[config.mk]
export PLATFORM = asap7
export DESIGN_NAME = score_display_seq
export DESIGN_NICKNAME = d
export VERILOG_FILES = /design/src/rtl/score_display_pkg.sv /design/src/rtl/bcd_add3.sv /design/src/rtl/seven_seg_decoder_bus.sv /design/src/rtl/score_display_seq.sv
export SDC_FILE = /design/constraint.sdc
export NUM_CORES = 1
export LEC_CHECK = 0
export ABC_AREA = 1
export BUFFER_PORTS_ARGS = -buffer_cell BUFx4_ASAP7_75t_R
export CORE_MARGIN = 1
export CORE_UTILIZATION = 59
export CORNER = TC
export CTS_CLUSTER_SIZE = 20
export DETAILED_ROUTE_END_ITERATION = 6
export PLACE_DENSITY = 0.84
export REMOVE_ABC_BUFFERS = 1
export SYNTH_ARGS = -nofsm -noshare
export SYNTH_HDL_FRONTEND = slang
export SYNTH_SLANG_ARGS = --single-unit
[constraint.sdc]
# times in ps, capacitances in fF
create_clock -name Clock -period 335 [get_ports Clock]
set_input_delay 67 -clock Clock [delete_from_list [all_inputs] [get_ports Clock]]
set_output_delay 67 -clock Clock [all_outputs]
set_load 1 [all_outputs]
[src/rtl/score_display_pkg.sv]
// Shared types and constants for the sequential score display driver.
// Latency: n/a (types, constants and constant functions only).
// Backpressure: n/a.
//
// Contents: the FSM state enum, the seven-segment glyphs (bit 0 = a, bit 6 = g,
// active-high), a glyph lookup and a power-of-ten helper for the overflow limit.
package score_display_pkg;

    typedef enum logic [1:0] {
        S_IDLE   = 2'd0,
        S_SHIFT  = 2'd1,
        S_COMMIT = 2'd2
    } state_e;

    localparam logic [6:0] SEG_0 = 7'h3F;
    localparam logic [6:0] SEG_1 = 7'h06;
    localparam logic [6:0] SEG_2 = 7'h5B;
    localparam logic [6:0] SEG_3 = 7'h4F;
    localparam logic [6:0] SEG_4 = 7'h66;
    localparam logic [6:0] SEG_5 = 7'h6D;
    localparam logic [6:0] SEG_6 = 7'h7D;
    localparam logic [6:0] SEG_7 = 7'h07;
    localparam logic [6:0] SEG_8 = 7'h7F;
    localparam logic [6:0] SEG_9 = 7'h6F;

    // Non-decimal codes (10..15) render as dark.
    function automatic logic [6:0] seg_enc(input logic [3:0] d);
        logic [6:0] s;
        case (d)
            4'd0:    s = SEG_0;
            4'd1:    s = SEG_1;
            4'd2:    s = SEG_2;
            4'd3:    s = SEG_3;
            4'd4:    s = SEG_4;
            4'd5:    s = SEG_5;
            4'd6:    s = SEG_6;
            4'd7:    s = SEG_7;
            4'd8:    s = SEG_8;
            4'd9:    s = SEG_9;
            default: s = 7'h00;
        endcase
        return s;
    endfunction

    // 10^n as a 64-bit constant; used at elaboration for the saturation limit.
    function automatic logic [63:0] pow10(input int n);
        logic [63:0] r;
        r = 64'd1;
        for (int i = 0; i < n; i++) begin
            r = r * 64'd10;
        end
        return r;
    endfunction

endpackage

[src/rtl/bcd_add3.sv]
// Double-dabble correction step: adds 3 to a BCD nibble that is 5 or more.
// Latency: combinational, zero cycles.
// Backpressure: none.
//
// Ports: nib_i - BCD nibble before the shift; nib_o - corrected nibble.
module bcd_add3 (
    input  logic [3:0] nib_i,
    output logic [3:0] nib_o
);

    assign nib_o = (nib_i >= 4'd5) ? (nib_i + 4'd3) : nib_i;

endmodule

[src/rtl/seven_seg_decoder_bus.sv]
// One-digit BCD to seven-segment decoder with an output enable.
// Latency: combinational, zero cycles.
// Backpressure: none.
//
// Ports: D - BCD digit; En - enable, segments all off when low;
//        Seg - segments a..g on bits 0..6, active-high.
module seven_seg_decoder_bus
    import score_display_pkg::*;
(
    input  logic [3:0] D,
    input  logic       En,
    output logic [6:0] Seg
);

    assign Seg = En ? seg_enc(D) : 7'h00;

endmodule

[src/rtl/score_display_seq.sv]
// Serial binary-to-decimal score display driver (double-dabble, 1 bit/clock).
// Latency: Load accepted at edge t -> Done and new Segments in cycle t+WIDTH+2.
// Backpressure: Load outside IDLE is dropped (Busy high); nothing is queued.
//
// Ports: Clock, CLRN (async active-low reset), X (score, sampled on accepted
//        Load), Load, Display (combinational blank-all), Busy, Done (1-cycle
//        pulse on display update), Overflow (committed value saturated),
//        Segments (7 bits per digit, digit 0 in the low bits).
module score_display_seq
    import score_display_pkg::*;
#(
    parameter int WIDTH    = 13,
    parameter int DIGITS   = 4,
    parameter bit BLANK_LZ = 1'b1
) (
    input  logic                  Clock,
    input  logic                  CLRN,
    input  logic [WIDTH-1:0]      X,
    input  logic                  Load,
    input  logic                  Display,
    output logic                  Busy,
    output logic                  Done,
    output logic                  Overflow,
    output logic [7*DIGITS-1:0]   Segments
);

    localparam int          BW    = 4 * DIGITS;
    localparam int          CW    = (WIDTH > 1) ? $clog2(WIDTH) : 1;
    localparam logic [63:0] LIMIT = pow10(DIGITS);

    state_e             state_q, state_d;
    logic [WIDTH-1:0]   bin_q, bin_d;    // binary bits still to shift in
    logic [WIDTH-1:0]   x_q, x_d;        // captured score for the overflow test
    logic [BW-1:0]      bcd_q, bcd_d;    // working BCD accumulator
    logic [BW-1:0]      bcd_adj;         // accumulator after add-3 correction
    logic [BW-1:0]      disp_q, disp_d;  // digits currently displayed
    logic [CW-1:0]      cnt_q, cnt_d;
    logic               ovf_q, ovf_d;
    logic               done_q, done_d;
    logic [DIGITS-1:0]  blank;

    // Per-nibble add-3 correction, applied before every shift.
    for (genvar g = 0; g < DIGITS; g++) begin : g_add3
        bcd_add3 u_add3 (
            .nib_i (bcd_q[4*g +: 4]),
            .nib_o (bcd_adj[4*g +: 4])
        );
    end

    always_comb begin
        state_d = state_q;
        bin_d   = bin_q;
        x_d     = x_q;
        bcd_d   = bcd_q;
        disp_d  = disp_q;
        cnt_d   = cnt_q;
        ovf_d   = ovf_q;
        done_d  = 1'b0;
        case (state_q)
            S_IDLE: begin
                if (Load) begin
                    bin_d   = X;
                    x_d     = X;
                    bcd_d   = '0;
                    cnt_d   = CW'(WIDTH - 1);
                    state_d = S_SHIFT;
                end
            end
            S_SHIFT: begin
                {bcd_d, bin_d} = {bcd_adj[BW-2:0], bin_q, 1'b0};
                if (cnt_q == '0) begin
                    state_d = S_COMMIT;
                end else begin
                    cnt_d = cnt_q - CW'(1);
                end
            end
            S_COMMIT: begin
                // Out-of-range scores saturate to all nines; the accumulator
                // has lost its top digits by then and is not meaningful.
                if (64'(x_q) >= LIMIT) begin
                    disp_d = {DIGITS{4'h9}};
                    ovf_d  = 1'b1;
                end else begin
                    disp_d = bcd_q;
                    ovf_d  = 1'b0;
                end
                done_d  = 1'b1;
                state_d = S_IDLE;
            end
            default: begin
                state_d = S_IDLE;
            end
        endcase
    end

    always_ff @(posedge Clock or negedge CLRN) begin
        if (!CLRN) begin
            state_q <= S_IDLE;
            bin_q   <= '0;
            x_q     <= '0;
            bcd_q   <= '0;
            disp_q  <= '0;
            cnt_q   <= '0;
            ovf_q   <= 1'b0;
            done_q  <= 1'b0;
        end else begin
            state_q <= state_d;
            bin_q   <= bin_d;
            x_q     <= x_d;
            bcd_q   <= bcd_d;
            disp_q  <= disp_d;
            cnt_q   <= cnt_d;
            ovf_q   <= ovf_d;
            done_q  <= done_d;
        end
    end

    // Leading-zero blanking: digit i (i > 0) goes dark when it and every
    // digit above it are zero. Never applied to a saturated display.
    always_comb begin
        logic hi_zero;
        blank   = '0;
        hi_zero = 1'b1;
        for (int i = DIGITS - 1; i >= 1; i--) begin
            hi_zero  = hi_zero && (disp_q[4*i +: 4] == 4'd0);
            blank[i] = BLANK_LZ && !ovf_q && hi_zero;
        end
    end

    for (genvar g = 0; g < DIGITS; g++) begin : g_dec
        seven_seg_decoder_bus u_dec (
            .D   (disp_q[4*g +: 4]),
            .En  (Display & ~blank[g]),
            .Seg (Segments[7*g +: 7])
        );
    end

    assign Busy     = (state_q != S_IDLE);
    assign Done     = done_q;
    assign Overflow = ovf_q;

endmodule

## Word level (Yosys, flattened, before mapping)

Memories as Yosys holds them, arrays and structs flattened.
Cells that the tools add are included.

- Flip-flop bits (word level): 52
- ROM bits: 448
- Input bits: 17
- Memories: 4

- $add $sub $neg: 5
- $lt $le $gt $ge: 4
- Equal/unequal tests: 5
- Muxes and demuxes: 19
- Bitwise operators: 6
- Reduce and logical (&&, ||, !) cells: 12

Memory list:

| memory | words | bits a word | rd ports | clocked after memory_dff | write ports | RTL line | RTL |
|---|---|---|---|---|---|---|---|
| (name not given) | 16 | 7 | 1 | 0 | 0 | score_display_pkg.sv:29 | `case (d)` |
| (name not given) | 16 | 7 | 1 | 0 | 0 | score_display_pkg.sv:29 |  |
| (name not given) | 16 | 7 | 1 | 0 | 0 | score_display_pkg.sv:29 |  |
| (name not given) | 16 | 7 | 1 | 0 | 0 | score_display_pkg.sv:29 |  |

Operators with widths:

| kind | number |
|---|---|
| 16-bit case mux with 2 select lines | 1 |
| 7-bit two-way mux | 4 |
| 13-bit case mux with 2 select lines | 1 |
| 4-bit two-way mux | 5 |
| 4-bit by 3-bit >= comparator with 1-bit output (second input constant) | 4 |
| 4-bit logical NOT | 4 |
| 16-bit two-way mux | 1 |
| 13-bit two-way mux | 1 |
| 4-bit by 2-bit adder with 4-bit output (second input constant) | 3 |
| 4-bit case mux with 2 select lines | 1 |
| 2-bit != test (second input constant) | 3 |
| 2-bit two-way mux | 2 |
| 2-bit case mux with 2 select lines | 1 |
| 2-bit AND reduction | 2 |
| 2-bit nonzero test | 2 |
| 4-bit by 1-bit subtractor with 4-bit output (second input constant) | 1 |
| 3-bit by 2-bit adder with 3-bit output (second input constant) | 1 |
| 1-bit bitwise AND | 3 |
| 3-bit two-way mux | 1 |
| 1-bit NOT | 3 |
| 3-bit AND reduction | 1 |
| 2-bit by 1-bit equality test with 1-bit output (second input constant) | 1 |
| 2-bit equality test (second input constant) | 1 |
| 1-bit logical AND | 2 |
| 2 further kinds | 2 |

## Depth between registers and ports, before layout

- Depth in word-level cells: 6
- Gate-level depth with buffers: 6
- Gate-level depth less buffers: 6

## Modules after synthesis

From an unflattened synthesis, not the netlist that was laid out.

- Cell total of the unflattened synthesis: 420
- Area total of the unflattened synthesis: 54.602 um^2

By module, submodules not included:

| module | instances | cells an instance | area an instance (um^2) |
|---|---|---|---|
| score_display_seq | 1 | 242 | 36.596 |
| bcd_add3 | 4 | 15 | 1.618 |
| seven_seg_decoder_bus at g_dec[2].u_dec ... | 2 | 31 | 2.858 |
| seven_seg_decoder_bus at g_dec[0].u_dec | 1 | 29 | 3.062 |
| seven_seg_decoder_bus at g_dec[1].u_dec | 1 | 27 | 2.756 |

## Worst setup path after synthesis

OpenSTA, ideal clock, no wires.

- Path type: register to output
- From: register disp_q[13]
- To: output Segments[11]
- Data arrival time: 202.1 ps
- Required time: 268.0 ps
- Setup slack: 65.9 ps
- Cell stages (with the launch flop): 6
- Buffers on the path: 0
- Cell sequence: DFFASRHQNx1 -> NAND2x2 -> NOR2x2 -> NAND2x2 -> OAI21x1 -> NOR2x1

- Cells in the longest elaborated chain, start to end: 6

Ends and longest elaborated chain:

| item | RTL line | RTL |
|---|---|---|
| from (decl) | score_display_seq.sv:36 | `logic [BW-1:0] disp_q, disp_d;` |
| from (signal assigned) | score_display_seq.sv:111 | `disp_q <= disp_d;` |
| 4-bit logical NOT | score_display_seq.sv:125 | `hi_zero = hi_zero && (disp_q[4*i +: 4] == 4'd0);` |
| 1-bit logical AND (2 in series) | score_display_seq.sv:125 |  |
| 1-bit NOT | score_display_seq.sv:133 | `.En (Display & ~blank[g]),` |
| 1-bit bitwise AND | score_display_seq.sv:133 |  |
| 7-bit two-way mux | seven_seg_decoder_bus.sv:15 | `assign Seg = En ? seg_enc(D) : 7'h00;` |
| to (decl) | score_display_seq.sv:24 | `output logic [7*DIGITS-1:0] Segments` |

No other way between the ends.

## Final worst setup path

- From: register disp_q[9]
- To: output Segments[13]

The elaborated chain is that of the path after synthesis.

==> run metrics <==
clk sink count=52; fin area=about 63 um2; Die W=11.3 um; Slowest-stage cell, CP=DFFASRHQNx1; r2r startpoint=state_q[1]; antenna fix cells=0; top-level port count=between 40 and 50; final wirelength=775 um; post-DR vias/cell=~5.9; Core ar.=85.3 um2; number of port buffers=46; synthesized cell area=roughly 50 um2; Root Buffer=BUFx2; worst path cell trace=NAND2x2, NOR2x2, NAND2x2, OAI21x1, BUFx6f, NOR2x2, BUFx6f; outcome=complete, but fails checks; first-pass GRT wire length=1.34 mm; critical path class=flip-flop to output port; Reg clk slew, reported paths=between 40 and 50 ps; Syn Inst Count=roughly 390; final non-filler cell total=roughly 570; die area=roughly 130 um2; area grow syn2layout=21.5%; Critical Path Start Type=flip-flop; Routed wire per std cell=roughly 1.4 um; Hold Fails Final Rpt=0; unrepaired setup endpoints after global routing=yes; Worst Max-Slew Pin Slew=between 100 and 150 ps; Post-synth ARST share=1.00; r2r endpoint=bin_q[6]; CTS H-tree depth=2; arrival time worst endpoint=~280 ps; P per Cell Area=approximately 22000 nW/um2; Placed Area=59.1 um2; VDD IR-drop max=slightly above 0.007 V; Congestion Overflow GR=0; WP buf/inv=2; Final WS setup=-15.1 ps; Initial Util=0.604; Reg2Reg Setup Slack=85 ps; Syn. warnings=1; fin crit period=~350 ps; Pwr Total=between 1000 and 1500 uW; DRT iter0 DRCs=64; Worst EP required=268 ps; Die Y=between 10 and 15 um; gr usage total=0.0776; final RePlAce weighted congestion=around 0.55; final setup violation count=18; commonest non-fill, non-tap cells in the layout=DFFASRHQNx1, TIEHIx1, NOR2x1, AO21x1, NAND2x1; Worst R2R Path Depth=5; layout cell share with drive strength beyond 1=0.282; Main synth FF type=DFFASRHQNx1; Final ANT Viol Nets=0; Cells after DPL=547; Final Skew=just over 6 ps; largest net degree at the start of global routing=53; DRC viols=0; routed vias=between 3000 and 4000; max incr delay on CP=88 ps; Worst path depth=7; row count=34; max_cap viols=0; P_leak=about 0.045 uW; clock buffer depth=2; Seq cells post-synth=between 50 and 60; synthesized area per cell=0.132 um2; CTS Buf Count=5; Clock Latency Late Sink=about 58 ps; Pre-antenna DRT Iters=3; unique cell type count in the Yosys netlist=29; Critical Path Sink=Segments[13]; Fmax achieved=2860 MHz; fin crit share=1.05; delay-heaviest family, CP=flip-flops; NumNets Final=520; post-detail-place hpwl=587 um; failing checks=negative setup slack; HP Class=input port to async pin; CTS tree=built; Final Max Slew Viols=0; Max FO, Critical Path=7; relative slew slack=0.573; vias in the first global route=between 3000 and 4000; Min Hold Slack=22.3 ps; CP Launch Point=disp_q[9]; register area share after synthesis=0.383; Setup crit end kind=output port
==> cell usage after synthesis, types with 7 or more instances <==
| master | number | area, um2 |
|---|---|---|
| NOR2x1 | 57 | 4.99 |
| DFFASRHQNx1 | 52 | 19.7 |
| INVx1 | 47 | 2.06 |
| AO21x1 | 45 | 3.94 |
| NAND2x1 | 44 | 3.85 |
| OAI21x1 | 33 | 3.85 |
| AOI21x1 | 18 | 2.10 |
| AND2x2 | 13 | 1.14 |
| OA21x2 | 11 | 1.12 |
| AND3x1 | 9 | 0.787 |
| BUFx6f | 7 | 1.02 |
| NAND2x2 | 7 | 1.02 |
==> layout make-up <==
class | instances | area (um2)
sequential | 52 | 19.7
tap | 68 | 1.98
tie | 53 | 2.32
fill | 451 | 22.7
inverter | 50 | 2.30
clock buffer | 7 | 0.642
multi-input combinational | 267 | 27.6
timing repair buffer | 74 | 7.92
==> state kept, by name (all words and copies together) (netlist names) <==
signal and flops:
Done 1, bcd_q 16, bin_q 13, cnt_q 4
disp_q 16, state_q 2
==> worst register-to-register path: cells and delay by family, from the launching register on <==
family	cells	stage delay (ps)
buf+inv	2	73
simple gates	1	36
flops	1	85
compound gates	2	55
==> report_power, final <==
group / switching [uW] / total, uW / internal (uW)
combinational: 484 / 942 / 458
sequential: 85.0 / 363 / 278
clock: 53.9 / 84.6 / 30.7
total: 623 / 1390 / 767
==> cells by family (layout without fill, tap and decap cells) <==
logic type / after synthesis / after routing / synth area share
DFF: 52 / 52 / 0.383
other: 2 / 53 / 0.00170
xor gates and xnor gates: 10 / 10 / 0.0312
AOI/OAI and AO/OA: 114 / 114 / 0.233
buffers and inverters: 70 / 131 / 0.0884
and+or+nand+nor: 143 / 143 / 0.263
==> per-layer routing <==
| layer | wire length (um) | part of all wire | vias to the layer above | GRT usage |
|---|---|---|---|---|
| M5 | 14 | 0.018 | 0 | 0.0173 |
| M1 | - | - | 1409 | - |
| M6 | 0 | 0 | 0 | 0 |
| M2 | 292 | 0.38 | 1839 | 0.172 |
| M4 | 66 | 0.085 | 16 | 0.0276 |
| M7 | 0 | 0 | - | 0 |
| M3 | 402 | 0.52 | 124 | 0.162 |
==> stage by stage <==
step / TNS (ps) / util / setup WS [ps]
global route: -446 / 0.733 / -27.6
detailed placement: 0 / 0.694 / 30.9
floorplan: 0 / - / 40.1
finish: -184 / 0.733 / -15.1
global placement: 0 / 0.694 / 35.8
CTS: -213 / 0.717 / -14.3
==> repair_timing <==
action / in CTS / in global routing
setup buffers: 11 / 6
setup endpoints to repair: 26 / 24
resized for setup: 16 / 28
hold buffers: 0 / 0
pin swaps: 6 / 17
==> worst min-delay path by stage <==
stage | startpoint | endpoint | slack [ps]
floorplan | CLRN | Done | 46
global placement | bin_q[12] | bcd_q[0] | 60
detailed placement | bin_q[12] | bcd_q[0] | 62
CTS | CLRN | disp_q[14] | 26
global route | CLRN | disp_q[14] | 25
finish | CLRN | disp_q[13] | 22
Power figures use the tool's default switching activity.
